<file path="src/rtl/pipelined_lut_activation.sv">
// ---------------------------------------------------------------------------
// pipelined_lut_activation
//
// Three-stage LUT + linear-interpolation activation unit with run-time LUT
// loading, a nearest-sample mode and valid/ready flow control.
//
//   S1 : splits the input word into LUT index and fraction, latches mode
//   S2 : reads the base sample and the next sample (clamped at the top)
//   S3 : interpolates (or passes base in nearest mode) into out_a
//
// Ports
//   clk        clock, rising edge
//   rst        synchronous active-high reset (pipeline and LUT)
//   in_valid   input word present
//   in_ready   unit accepts input this cycle
//   in_z       signed pre-activation value
//   in_mode    0 = interpolate, 1 = nearest (base only)
//   out_valid  output word present
//   out_ready  downstream accepts output
//   out_a      signed activation result
//   cfg_we     LUT write strobe
//   cfg_addr   LUT entry index (offset binary, 0 = most negative sample)
//   cfg_data   signed LUT entry value
// ---------------------------------------------------------------------------
module pipelined_lut_activation #(
    parameter int DATA_W = 8,
    parameter int ADDR_W = 4
) (
    input  logic              clk,
    input  logic              rst,
    input  logic              in_valid,
    output logic              in_ready,
    input  logic [DATA_W-1:0] in_z,
    input  logic              in_mode,
    output logic              out_valid,
    input  logic              out_ready,
    output logic [DATA_W-1:0] out_a,
    input  logic              cfg_we,
    input  logic [ADDR_W-1:0] cfg_addr,
    input  logic [DATA_W-1:0] cfg_data
);

    localparam int FRAC_W = DATA_W - ADDR_W;
    localparam int DEPTH  = 1 << ADDR_W;
    localparam int PROD_W = DATA_W + FRAC_W + 2;

    // Inverting the MSB of the two's-complement index field turns it into an
    // offset-binary LUT address.
    localparam logic [ADDR_W-1:0] IDX_FLIP = ADDR_W'(1) << (ADDR_W - 1);
    localparam logic [ADDR_W-1:0] IDX_MAX  = '1;

    logic [DATA_W-1:0] lut [DEPTH];

    logic advance;

    logic              s1_valid;
    logic [ADDR_W-1:0] s1_idx;
    logic [FRAC_W-1:0] s1_rem;
    logic              s1_mode;
    logic [ADDR_W-1:0] s1_idx_next;

    logic              s2_valid;
    logic [DATA_W-1:0] s2_base;
    logic [DATA_W-1:0] s2_next;
    logic [FRAC_W-1:0] s2_rem;
    logic              s2_mode;

    logic signed [DATA_W:0]   diff;
    logic signed [PROD_W-1:0] diff_x;
    logic signed [PROD_W-1:0] rem_x;
    logic signed [PROD_W-1:0] base_x;
    logic signed [PROD_W-1:0] prod;
    logic        [DATA_W-1:0] result;

    // Single global advance: every stage moves together or holds together.
    assign advance  = !out_valid || out_ready;
    assign in_ready = advance;

    // Top entry has no successor; clamp instead of wrapping to entry 0.
    assign s1_idx_next = (s1_idx == IDX_MAX) ? s1_idx : s1_idx + ADDR_W'(1);

    // LUT storage. Reset restores the identity curve; writes land at the
    // edge, so an S2 read in the same cycle still sees the old entry.
    always_ff @(posedge clk) begin
        if (rst) begin
            for (int i = 0; i < DEPTH; i++) begin
                lut[i] <= DATA_W'((i - DEPTH / 2) * (1 << FRAC_W));
            end
        end else if (cfg_we) begin
            lut[cfg_addr] <= cfg_data;
        end
    end

    // Interpolation on the S2 registers. The result always lies between base
    // and next, so truncating back to DATA_W cannot overflow.
    always_comb begin
        diff   = {s2_next[DATA_W-1], s2_next} - {s2_base[DATA_W-1], s2_base};
        diff_x = {{(PROD_W - DATA_W - 1){diff[DATA_W]}}, diff};
        rem_x  = {{(PROD_W - FRAC_W){1'b0}}, s2_rem};
        base_x = {{(PROD_W - DATA_W){s2_base[DATA_W-1]}}, s2_base};
        prod   = diff_x * rem_x;
        result = s2_mode ? s2_base : DATA_W'(base_x + (prod >>> FRAC_W));
    end

    always_ff @(posedge clk) begin
        if (rst) begin
            s1_valid  <= 1'b0;
            s1_idx    <= '0;
            s1_rem    <= '0;
            s1_mode   <= 1'b0;
            s2_valid  <= 1'b0;
            s2_base   <= '0;
            s2_next   <= '0;
            s2_rem    <= '0;
            s2_mode   <= 1'b0;
            out_valid <= 1'b0;
            out_a     <= '0;
        end else if (advance) begin
            s1_valid  <= in_valid;
            s1_idx    <= in_z[DATA_W-1:FRAC_W] ^ IDX_FLIP;
            s1_rem    <= in_z[FRAC_W-1:0];
            s1_mode   <= in_mode;

            // Samples are captured here, so later LUT writes cannot reach a
            // word that has already left S1.
            s2_valid  <= s1_valid;
            s2_base   <= lut[s1_idx];
            s2_next   <= lut[s1_idx_next];
            s2_rem    <= s1_rem;
            s2_mode   <= s1_mode;

            out_valid <= s2_valid;
            if (s2_valid) begin
                out_a <= result;
            end
        end
    end

endmodule
</file>
<file path="config.mk">
export PLATFORM = ihp-sg13g2
export DESIGN_NAME = pipelined_lut_activation
export DESIGN_NICKNAME = d
export VERILOG_FILES = /design/src/rtl/pipelined_lut_activation.sv
export SDC_FILE = /design/constraint.sdc
export NUM_CORES = 1
export LEC_CHECK = 0
export BUFFER_PORTS_ARGS = -buffer_cell sg13g2_buf_2
export CAP_MARGIN = 20
export CORE_MARGIN = 22
export CORE_UTILIZATION = 37
export CTS_BUF_LIST = sg13g2_buf_4 sg13g2_buf_8 sg13g2_buf_16
export CTS_CLUSTER_DIAMETER = 150
export DETAILED_ROUTE_END_ITERATION = 7
export PLACE_DENSITY = 0.56
export REMOVE_ABC_BUFFERS = 1
export SLEW_MARGIN = 20
export SYNTH_ARGS = -nofsm -noshare
export SYNTH_HDL_FRONTEND = slang
export SYNTH_SLANG_ARGS = --single-unit
</file>
<file path="constraint.sdc">
create_clock -name clk -period 5.9 [get_ports clk]
set_input_delay 1.18 -clock clk [delete_from_list [all_inputs] [get_ports clk]]
set_output_delay 1.18 -clock clk [all_outputs]
set_load 0.02 [all_outputs]
</file>
==> results of run 1 <==
==> metrics by stage <==
stage,power [mW],instances,area [um^2],util
finish,3.09,1649,24700,0.420
global route,3.18,1649,24700,0.420
CTS,3.10,1649,24700,0.420
detailed placement,1.89,1591,23200,0.394
global placement,1.89,1591,23200,0.394
floorplan,1.82,1431,22000,-
==> metal layers <==
layer / GRT usage / vias to the layer above / wire (um)
Metal1: - / 5454 / -
Metal2: 0.189 / 4745 / 25200
Metal3: 0.117 / 163 / 20100
Metal4: 0.000264 / 0 / 967
Metal5: 0 / - / 0
==> registers in the layout (all words and copies together) (netlist names) <==
| register | cells |
|---|---|
| lut | 128 |
| out_a | 8 |
| s2_base | 8 |
| s2_next | 8 |
| s1_idx | 4 |
| s1_rem | 4 |
| s2_rem | 4 |
| out_valid | 1 |
| s1_mode | 1 |
| s1_valid | 1 |
| s2_mode | 1 |
| s2_valid | 1 |
==> power groups by stage <==
stage	Clock (mW)	Sequential (mW)	Combinational (mW)
after global routing	1.27	1.57	0.346
after global placement	0	1.58	0.311
after detailed placement	0	1.58	0.313
after floorplan	0	1.59	0.229
after CTS	1.22	1.57	0.315
final	1.21	1.57	0.315
==> how the worst max path moves through the flow <==
stage,start,endpoint,slack (ps),cells past startpoint
final,s2_base[1]$_SDFFE_PP0P_,out_a[7]$_SDFFE_PP0P_,1660,22
after floorplan,s2_next[0]$_SDFFE_PP0P_,out_a[7]$_SDFFE_PP0P_,2160,19
after global routing,s2_base[1]$_SDFFE_PP0P_,out_a[7]$_SDFFE_PP0P_,1310,22
after detailed placement,s2_base[1]$_SDFFE_PP0P_,out_a[7]$_SDFFE_PP0P_,1720,22
after global placement,s2_base[1]$_SDFFE_PP0P_,out_a[7]$_SDFFE_PP0P_,1810,22
after CTS,s2_base[1]$_SDFFE_PP0P_,out_a[7]$_SDFFE_PP0P_,1710,22
==> worst register-to-register path: cells and delay by family (launching register included) <==
family,cells,stage delay [ps]
AOI/OAI and AO/OA,9,1670
xor gates and xnor gates,2,380
buffers and inverters,3,620
DFF,1,220
muxes,1,120
and+or+nand+nor,7,1100
==> cell usage in the layout, fill, tap and decap left out, drive strengths merged <==
cell,count
buf,209
nor2b,27
a22oi,10
nand3,34
or4,3
or3,6
and2,27
nand2,278
nand3b,8
a21o,10
dfrbpq,169
mux2,27
nor2,92
nand4,18
and3,7
xor2,11
xnor2,38
a21oi,108
nand2b,29
a221oi,21
and4,9
nor4,8
inv,30
or2,14
nor3,55
o21ai,152
mux4,80
tiehi,169
==> logic make-up (layout without fill, tap and decap cells) <==
family,after synthesis,after routing
flops,169,169
xor+xnor,49,49
buf+inv,164,239
other cells,1,169
compound gates,301,301
simple gates,615,615
mux,107,107
==> final cells by class <==
cell class	count	area, um^2	area share
Clock buffer	49	1500	0.0608
Clock inverter	9	49.0	0.00198
Inverter	21	114	0.00462
Multi-Input combinational cell	1072	12300	0.499
Sequential cell	169	8280	0.335
Tie cell	169	1230	0.0496
Timing Repair Buffer	160	1220	0.0495
==> flow_metrics.tcl, run 1 <==
set metrics [dict create \
    clockBufferDepth 3 \
    h-tree-depth 5 \
    clockRootBuffer "buf_8" \
    slowest_stage "a221oi_1" \
    r2r-end "out_a[7]$_SDFFE_PP0P_" \
    p_int_mw 2.50 \
    drc 0 \
    p_seq_frac 0.507 \
    clockPowerShare 0.391 \
    power_density_nw_per_um2 125 \
    cpPeakStageDelay_ps 390 \
    wl_per_cell_um 28.1 \
    fillerInstances 3671 \
    hold_depth 2 \
    insertion_delay_ps 380 \
    initial_core_util 0.373 \
    syn_to_final_growth_pct 12.8 \
    tap_cells 0 \
    period_share 0.718 \
    synth_compound_area_frac 0.133 \
    setup_tns_ps 0 \
    post-place-ws_ps 1720 \
    io_pins 36 \
    switchingPower_uw 581 \
    port_buffers 35 \
    cp_data_required_time_ps 6150 \
    synth.distinct_cells 40 \
    synth.avg_cell_area_um2 15.6 \
    synth_area_um2 21900 \
    drv_fanout 1 \
    totalWireLength_mm 46.3 \
    worstSetupStartpointType "flip-flop" \
    tightest_slew_ps 566 \
    synth_commonest_cells "nand2_1 (277), dfrbpq_1 (169), o21ai_1 (152)" \
    nets 1668 \
    drive_gt1_frac 0.0612 \
    gp_congestion 0.480 \
    drt_iter0_markers 510 \
    grt_overflow_total 0 \
    final_max_slew_viol_count 0 \
    numCtsBuffers 49 \
    tritoncts "done" \
    cts_setup_buffers 0 \
    whs_ps 290 \
    die_w_um 287 \
    ctsResizeCount 0 \
    clkTransAtPathRegs_ps 30 \
    synth_comb_area_leader "simple AND/OR/NAND/NOR gates" \
    antenna_found_initial 0 \
    insertedDiodeCount 0 \
    crit_top_cell "a221oi_1" \
    crit_buf_inv 3 \
    synthCells 1406 \
    layout_setup_ws_ps 1660 \
    drt-pass1-iter-count 5 \
    reg2reg_depth 22 \
    grt_pass1_vias 10560 \
    detail-route-antenna-nets 0 \
    r2r-start "s2_base[1]$_SDFFE_PP0P_" \
    final-setup-viol-count 0 \
    endpoint_kind "flip-flop" \
    synthSimpleGateAreaFrac 0.236 \
    hold_path_class "flip-flop to flip-flop" \
    clock.fmax_ghz 0.236 \
    swShare 0.188 \
    synthMuxAreaShare 0.161 \
    arrival_ps 4490 \
    hp-start "s1_valid$_SDFFE_PP0P_" \
    synth_top_area_cell "dfrbpq_1" \
    crit_chain "buf_1 > nand2b_2 > a221oi_1 > buf_1 > o21ai_1 > a221oi_1 > nand4_1 > buf_1 > and2_1 > mux2_1 > nor3_1 > nand3b_1 > nand3_1 > a221oi_1 > o21ai_1 > a21o_1 > a221oi_1 > xor2_1 > a21o_1 > nand4_1 > xnor2_1 > a21oi_2" \
    row_count 64 \
    rrSetupSlack_ps 1660 \
    leakagePower_nw 2230 \
    synth_area_leaders "dfrbpq_1 (38%), mux4_1 (14%), nand2_1 (9.2%)" \
    slew_headroom 0.774 \
    ys.flop_type "dfrbpq_1" \
    path_class "flip-flop to flip-flop" \
    grt_max_degree 17 \
    skew_ps 10.8 \
    grt_setup_unrepaired "no" \
    drv_cap 0 \
    die_area_um2 82600 \
    synth_xor_area_frac 0.0324 \
    hold_viol 0 \
    violations "max-fanout violations" \
    yosysSeqAreaShare 0.378 \
    die_h_um 287 \
    ctsHoldBuffers 0 \
    status "finished with violations" \
    synthDominantCellAreaShare 0.378 \
    min_to "s1_valid$_SDFFE_PP0P_" \
    avgViaCountPerCell 6.28 \
    comb_power_share 0.102 \
    dp.final_hpwl_mm 36.2 \
    synth.most_common_cell "nand2_1" \
    track_usage 0.0747 \
    vias 10362 \
    clkSinkCount 169 \
    grt_pass1_wl_mm 71.9 \
    yosysWarnings 1 \
    yosys_register_bits 169 \
    vdd_drop_max_uv 2800 \
    min_period_ps 4240 \
    core_region_area_um2 58900 \
    critical-path-top-delay-family "compound AO/OA/AOI/OAI gates" \
    critPathMaxFanout 8 \
]
(Power assumes the default switching activity.)
==> run 2, diff against run 1 <==
Clock period 5.9 ns to 3.95 ns, I/O delays scaled along.
==> flow_metrics.tcl, run 2 (same netlist as run 1, synthesis figures left out) <==
set metrics [dict create \
    status "finished with violations" \
    violations "max-fanout violations" \
    grt_pass1_vias 10760 \
    p_seq_frac 0.503 \
    track_usage 0.0757 \
    drt_iter0_markers 555 \
    critPathMaxFanout 6 \
    power_density_nw_per_um2 185 \
    leakagePower_nw 2220 \
    drv_fanout 1 \
    insertion_delay_ps 380 \
    insertedDiodeCount 0 \
    grt_overflow_total 0 \
    wl_metal2_mm 25.3 \
    top_register "lut" \
    rrSetupSlack_ps 230 \
    hp-start "s1_mode$_SDFFE_PP0P_" \
    stdcell_area_um2 25100 \
    tightest_slew_ps 768 \
    endpoint "out_a[7]$_SDFFE_PP0P_" \
    swShare 0.193 \
    io_pins 36 \
    die_area_um2 82600 \
    slowest_stage "a221oi_1" \
    clockBufferDepth 3 \
    largest_register_ffs 128 \
    arrival_ps 3980 \
    vdd_drop_max_uv 2780 \
    crit_top_cell "a221oi_1" \
    wl_per_cell_um 27.8 \
    detail-route-antenna-nets 0 \
    tap_cells 0 \
    clkTransAtPathRegs_ps 30 \
    totalWireLength_mm 47.3 \
    mostFrequentLayoutCells "nand2_1 (277), dfrbpq_1 (169), tiehi (169)" \
    drt-pass1-iter-count 5 \
    slew_headroom 0.694 \
    switchingPower_uw 898 \
    drive_gt1_frac 0.0647 \
    wl_metal3_mm 21.1 \
    tritoncts "done" \
    final_max_slew_viol_count 0 \
    route.metal4.wl_um 863 \
    period_share 0.943 \
    r2r-end "out_a[7]$_SDFFE_PP0P_" \
    syn_to_final_growth_pct 14.5 \
    row_count 64 \
    grt_pass1_wl_mm 72.7 \
    clockPowerShare 0.392 \
    cp_data_required_time_ps 4210 \
    dp_cells 1606 \
    min_period_ps 3720 \
    clock.fmax_ghz 0.268 \
    clockRootBuffer "buf_8" \
    nets 1718 \
    final_cells 1699 \
    clkSinkCount 169 \
    initial_core_util 0.373 \
    vias 10629 \
    port_buffers 35 \
    mostFrequentLayoutCell "nand2_1" \
    p_int_mw 3.75 \
    avgViaCountPerCell 6.26 \
    gp_congestion 0.478 \
    endpoint_kind "flip-flop" \
    startpoint "s2_next[0]$_SDFFE_PP0P_" \
    h-tree-depth 5 \
    antenna_found_initial 0 \
    comb_power_share 0.105 \
    die_h_um 287 \
    fin_util 0.427 \
    r2r-start "s2_next[0]$_SDFFE_PP0P_" \
    worstSetupStartpointType "flip-flop" \
    final-setup-viol-count 0 \
    dp.final_hpwl_mm 36.5 \
    core_region_area_um2 58900 \
    hold_path_class "flip-flop to flip-flop" \
    hold_viol 0 \
    cpPeakStageDelay_ps 250 \
    die_w_um 287 \
    drc 0 \
    dpl_cell_area_um2 23300 \
    numCtsBuffers 49 \
    skew_ps 7.14 \
    grt_max_degree 17 \
    path_class "flip-flop to flip-flop" \
    reg2reg_depth 22 \
    drv_cap 0 \
    crit_chain "nand2b_2 > a221oi_1 > buf_2 > o21ai_1 > a221oi_1 > buf_2 > and3_1 > o21ai_1 > a21o_1 > a22oi_1 > mux2_1 > nor2_2 > a221oi_1 > buf_1 > o21ai_1 > a21o_1 > a221oi_1 > xor2_1 > a21o_1 > nand4_1 > xnor2_1 > a21oi_2" \
    setup_tns_ps 0 \
]
## run 2: cell count changes in the layout (fill, tap and decap cells not counted)
cell	before	now
buf_2	35	43
buf_1	125	167
nor3_2	3	4
nor3_1	52	51
## run 2: how the worst min path moves through the flow
stage / cells after the start / endpoint / slack, ps
2_1_floorplan: 2 / s2_valid$_SDFFE_PP0P_ / 270
3_3_place_gp: 2 / s2_mode$_SDFFE_PP0P_ / 280
3_5_place_dp: 2 / s2_mode$_SDFFE_PP0P_ / 290
4_1_cts: 2 / s2_mode$_SDFFE_PP0P_ / 290
5_1_grt: 2 / s1_mode$_SDFFE_PP0P_ / 300
6_report: 2 / s2_mode$_SDFFE_PP0P_ / 300
## run 2: critical path: cells and delay by family, from the launching register on
family                 cells  cell delay, ps
flip-flops                 1             220
AO/OA/AOI/OAI             12            1850
buffers and inverters      3             450
multiplexers               1             180
AND/OR/NAND/NOR            4             560
XOR/XNOR                   2             370
## run 2: what timing repair did
item	CTS	global route
hold buffers	0	0
endpoints found under the setup margin	0	2
setup buffers	0	35
gates resized for setup	0	3
## run 2: final cells by class
type | count | area [um^2]
multi-input cells | 1072 | 12300
clock inverters | 9 | 49.0
inverters | 21 | 114
clock buffers | 49 | 1500
fillers | 3650 | 33800
repair buffers | 210 | 1600
tie cells | 169 | 1230
flip-flops and latches | 169 | 8280
## run 2: power by group through the flow
stage / combinational (mW) / clock [mW] / sequential, mW
2_1_floorplan: 0.342 / 0 / 2.37
3_3_place_gp: 0.470 / 0 / 2.36
3_5_place_dp: 0.474 / 0 / 2.36
4_1_cts: 0.475 / 1.85 / 2.34
5_1_grt: 0.531 / 1.93 / 2.34
6_report: 0.489 / 1.82 / 2.34
## run 2: per-stage QoR
stage	power (mW)	setup slack (ps)	hold WS, ps
3_5_place_dp	2.83	38.8	286
2_1_floorplan	2.71	207	266
3_3_place_gp	2.83	176	284
6_report	4.65	226	297
5_1_grt	4.81	-13.9	303
4_1_cts	4.66	0.586	295
## run 2: layer usage
layer | share of wire | up-vias | GRT usage
Metal1 | - | 5561 | -
Metal2 | 0.54 | 4911 | 0.186
Metal3 | 0.45 | 157 | 0.123
Metal4 | 0.018 | 0 | 0.000317
Metal5 | 0 | - | 0
==> run 3, diff against run 2 <==
Settings changed: CTS_BUF_LIST sg13g2_buf_4 sg13g2_buf_8 sg13g2_buf_16 to sg13g2_buf_8.
==> flow_metrics.tcl, run 3 (same netlist as run 1, synthesis figures left out) <==
set metrics [dict create \
    numCtsBuffers 49 \
    syn_to_final_growth_pct 12.9 \
    endpoint "out_a[7]$_SDFFE_PP0P_" \
    totalWireLength_mm 47.1 \
    core_region_area_um2 58900 \
    grt-busiest-layer "Metal2" \
    worst-path-stages 22 \
    grt_overflow_total 0 \
    swShare 0.197 \
    clockRootBuffer "buf_8" \
    drive_gt1_frac 0.0647 \
    crit_top_cell "a221oi_1" \
    clockPowerShare 0.344 \
    drv_fanout 1 \
    comb_power_share 0.113 \
    gp_congestion 0.478 \
    clkSinkCount 169 \
    rrSetupSlack_ps 220 \
    die_h_um 287 \
    drt_iter0_markers 654 \
    use_metal4 0.000528 \
    power_density_nw_per_um2 174 \
    avgViaCountPerCell 6.26 \
    mostFrequentLayoutCells "nand2_1 (277), dfrbpq_1 (169), tiehi (169)" \
    grt_pass1_wl_mm 72.6 \
    reg2reg_depth 22 \
    slowest_stage "a221oi_1" \
    min_period_ps 3730 \
    grtUsagemetal2 0.186 \
    tritoncts "done" \
    hold_viol 0 \
    dp_cells 1606 \
    tap_cells 0 \
    metal3_usage 0.122 \
    final_cells 1699 \
    ctsHoldBuffers 0 \
    drv_cap 0 \
    wl_per_cell_um 27.7 \
    crit_chain "nand2b_2 > a221oi_1 > buf_2 > o21ai_1 > a221oi_1 > buf_2 > and3_1 > o21ai_1 > a21o_1 > a22oi_1 > mux2_1 > nor2_2 > a221oi_1 > buf_1 > o21ai_1 > a21o_1 > a221oi_1 > xor2_1 > a21o_1 > nand4_1 > xnor2_1 > a21oi_2" \
    arrival_ps 3920 \
    critical-path-top-delay-family "compound AO/OA/AOI/OAI gates" \
    io_pins 36 \
    mostFrequentLayoutCell "nand2_1" \
    insertion_delay_ps 320 \
    worstSetupStartpointType "flip-flop" \
    drt-pass1-iter-count 5 \
    critPathMaxFanout 6 \
    track_usage 0.0756 \
    drc 0 \
    r2r-end "out_a[7]$_SDFFE_PP0P_" \
    dp.final_hpwl_mm 36.5 \
    cp_data_required_time_ps 4140 \
    leakagePower_nw 2220 \
    cpPeakStageDelay_ps 250 \
    clock.fmax_ghz 0.268 \
    final_max_slew_viol_count 0 \
    die_area_um2 82600 \
    p_seq_frac 0.543 \
    endpoint_kind "flip-flop" \
    top_register "lut" \
    vdd_drop_max_uv 2790 \
    clkTransAtPathRegs_ps 30 \
    grt_pass1_vias 10757 \
    tightest_slew_ps 741 \
    clockBufferDepth 3 \
    grt_max_degree 17 \
    status "finished with violations" \
    p_int_mw 3.46 \
    h-tree-depth 5 \
    slew_headroom 0.704 \
    row_count 64 \
    skew_ps 8.27 \
    switchingPower_uw 851 \
    nets 1718 \
    crit_buf_inv 3 \
    path_class "flip-flop to flip-flop" \
    violations "max-fanout violations" \
    die_w_um 287 \
    antenna_found_initial 0 \
    largest_register_ffs 128 \
    initial_core_util 0.373 \
    final-setup-viol-count 0 \
    hold_path_class "flip-flop to flip-flop" \
    startpoint "s2_next[0]$_SDFFE_PP0P_" \
    r2r-start "s2_next[0]$_SDFFE_PP0P_" \
    detail-route-antenna-nets 0 \
    insertedDiodeCount 0 \
    vias 10641 \
    setup_tns_ps 0 \
    period_share 0.944 \
    port_buffers 35 \
]
[run 3: cell types whose count changed in the layout (fill, tap and decap cells not counted)]
| cell | previous run | this run |
|---|---|---|
| buf_8 | 33 | 49 |
| buf_16 | 16 | 0 |
[run 3: power by group through the flow]
stage	combinational [mW]	sequential, mW	clock, mW
after floorplan	0.342	2.37	0
after global placement	0.470	2.36	0
after detailed placement	0.474	2.36	0
after CTS	0.475	2.34	1.51
after global routing	0.531	2.34	1.59
final	0.488	2.34	1.48
[run 3: cell type report]
cell class	instances	area, um^2
timing repair buffer	210	1600
clock buffer	49	1160
fill	3681	34100
multi-input combinational	1072	12300
sequential	169	8280
clock inverter	9	49.0
inverter	21	114
tie	169	1230
[run 3: what timing repair did]
item	CTS	global route
setup endpoints to repair	0	2
setup buffers	0	35
resized for setup	0	3
[run 3: worst min-delay path by stage]
stage / slack [ps] / endpoint / from / cells after the start
6_report: 300 / s2_mode$_SDFFE_PP0P_ / s1_mode$_SDFFE_PP0P_ / 2
5_1_grt: 300 / s1_mode$_SDFFE_PP0P_ / s1_mode$_SDFFE_PP0P_ / 2
4_1_cts: 290 / s2_mode$_SDFFE_PP0P_ / s1_mode$_SDFFE_PP0P_ / 2
3_5_place_dp: 290 / s2_mode$_SDFFE_PP0P_ / s1_mode$_SDFFE_PP0P_ / 2
3_3_place_gp: 280 / s2_mode$_SDFFE_PP0P_ / s1_mode$_SDFFE_PP0P_ / 2
2_1_floorplan: 270 / s2_valid$_SDFFE_PP0P_ / s2_valid$_SDFFE_PP0P_ / 2
[run 3: metrics by stage]
step | power [mW] | utilization | cell area [um^2] | worst slack [ps] | hold slack, ps
global placement | 2.83 | 0.396 | 23300 | 176 | 284
floorplan | 2.71 | - | 22000 | 207 | 266
detailed placement | 2.83 | 0.396 | 23300 | 38.8 | 286
global route | 4.46 | 0.421 | 24800 | -13.4 | 303
finish | 4.31 | 0.421 | 24800 | 222 | 297
CTS | 4.32 | 0.416 | 24500 | 5.52 | 295
[run 3: worst min-delay path: cells and delay by family (launching register included)]
family,cells,cell delay (ps)
AO/OA/AOI/OAI,1,50
flip-flops,1,170
AND/OR/NAND/NOR,1,30
[run 3: layer usage]
metal | wire length, um | share of wire
Metal5 | 0 | 0
Metal4 | 900 | 0.019
Metal3 | 21100 | 0.45
Metal2 | 25100 | 0.53
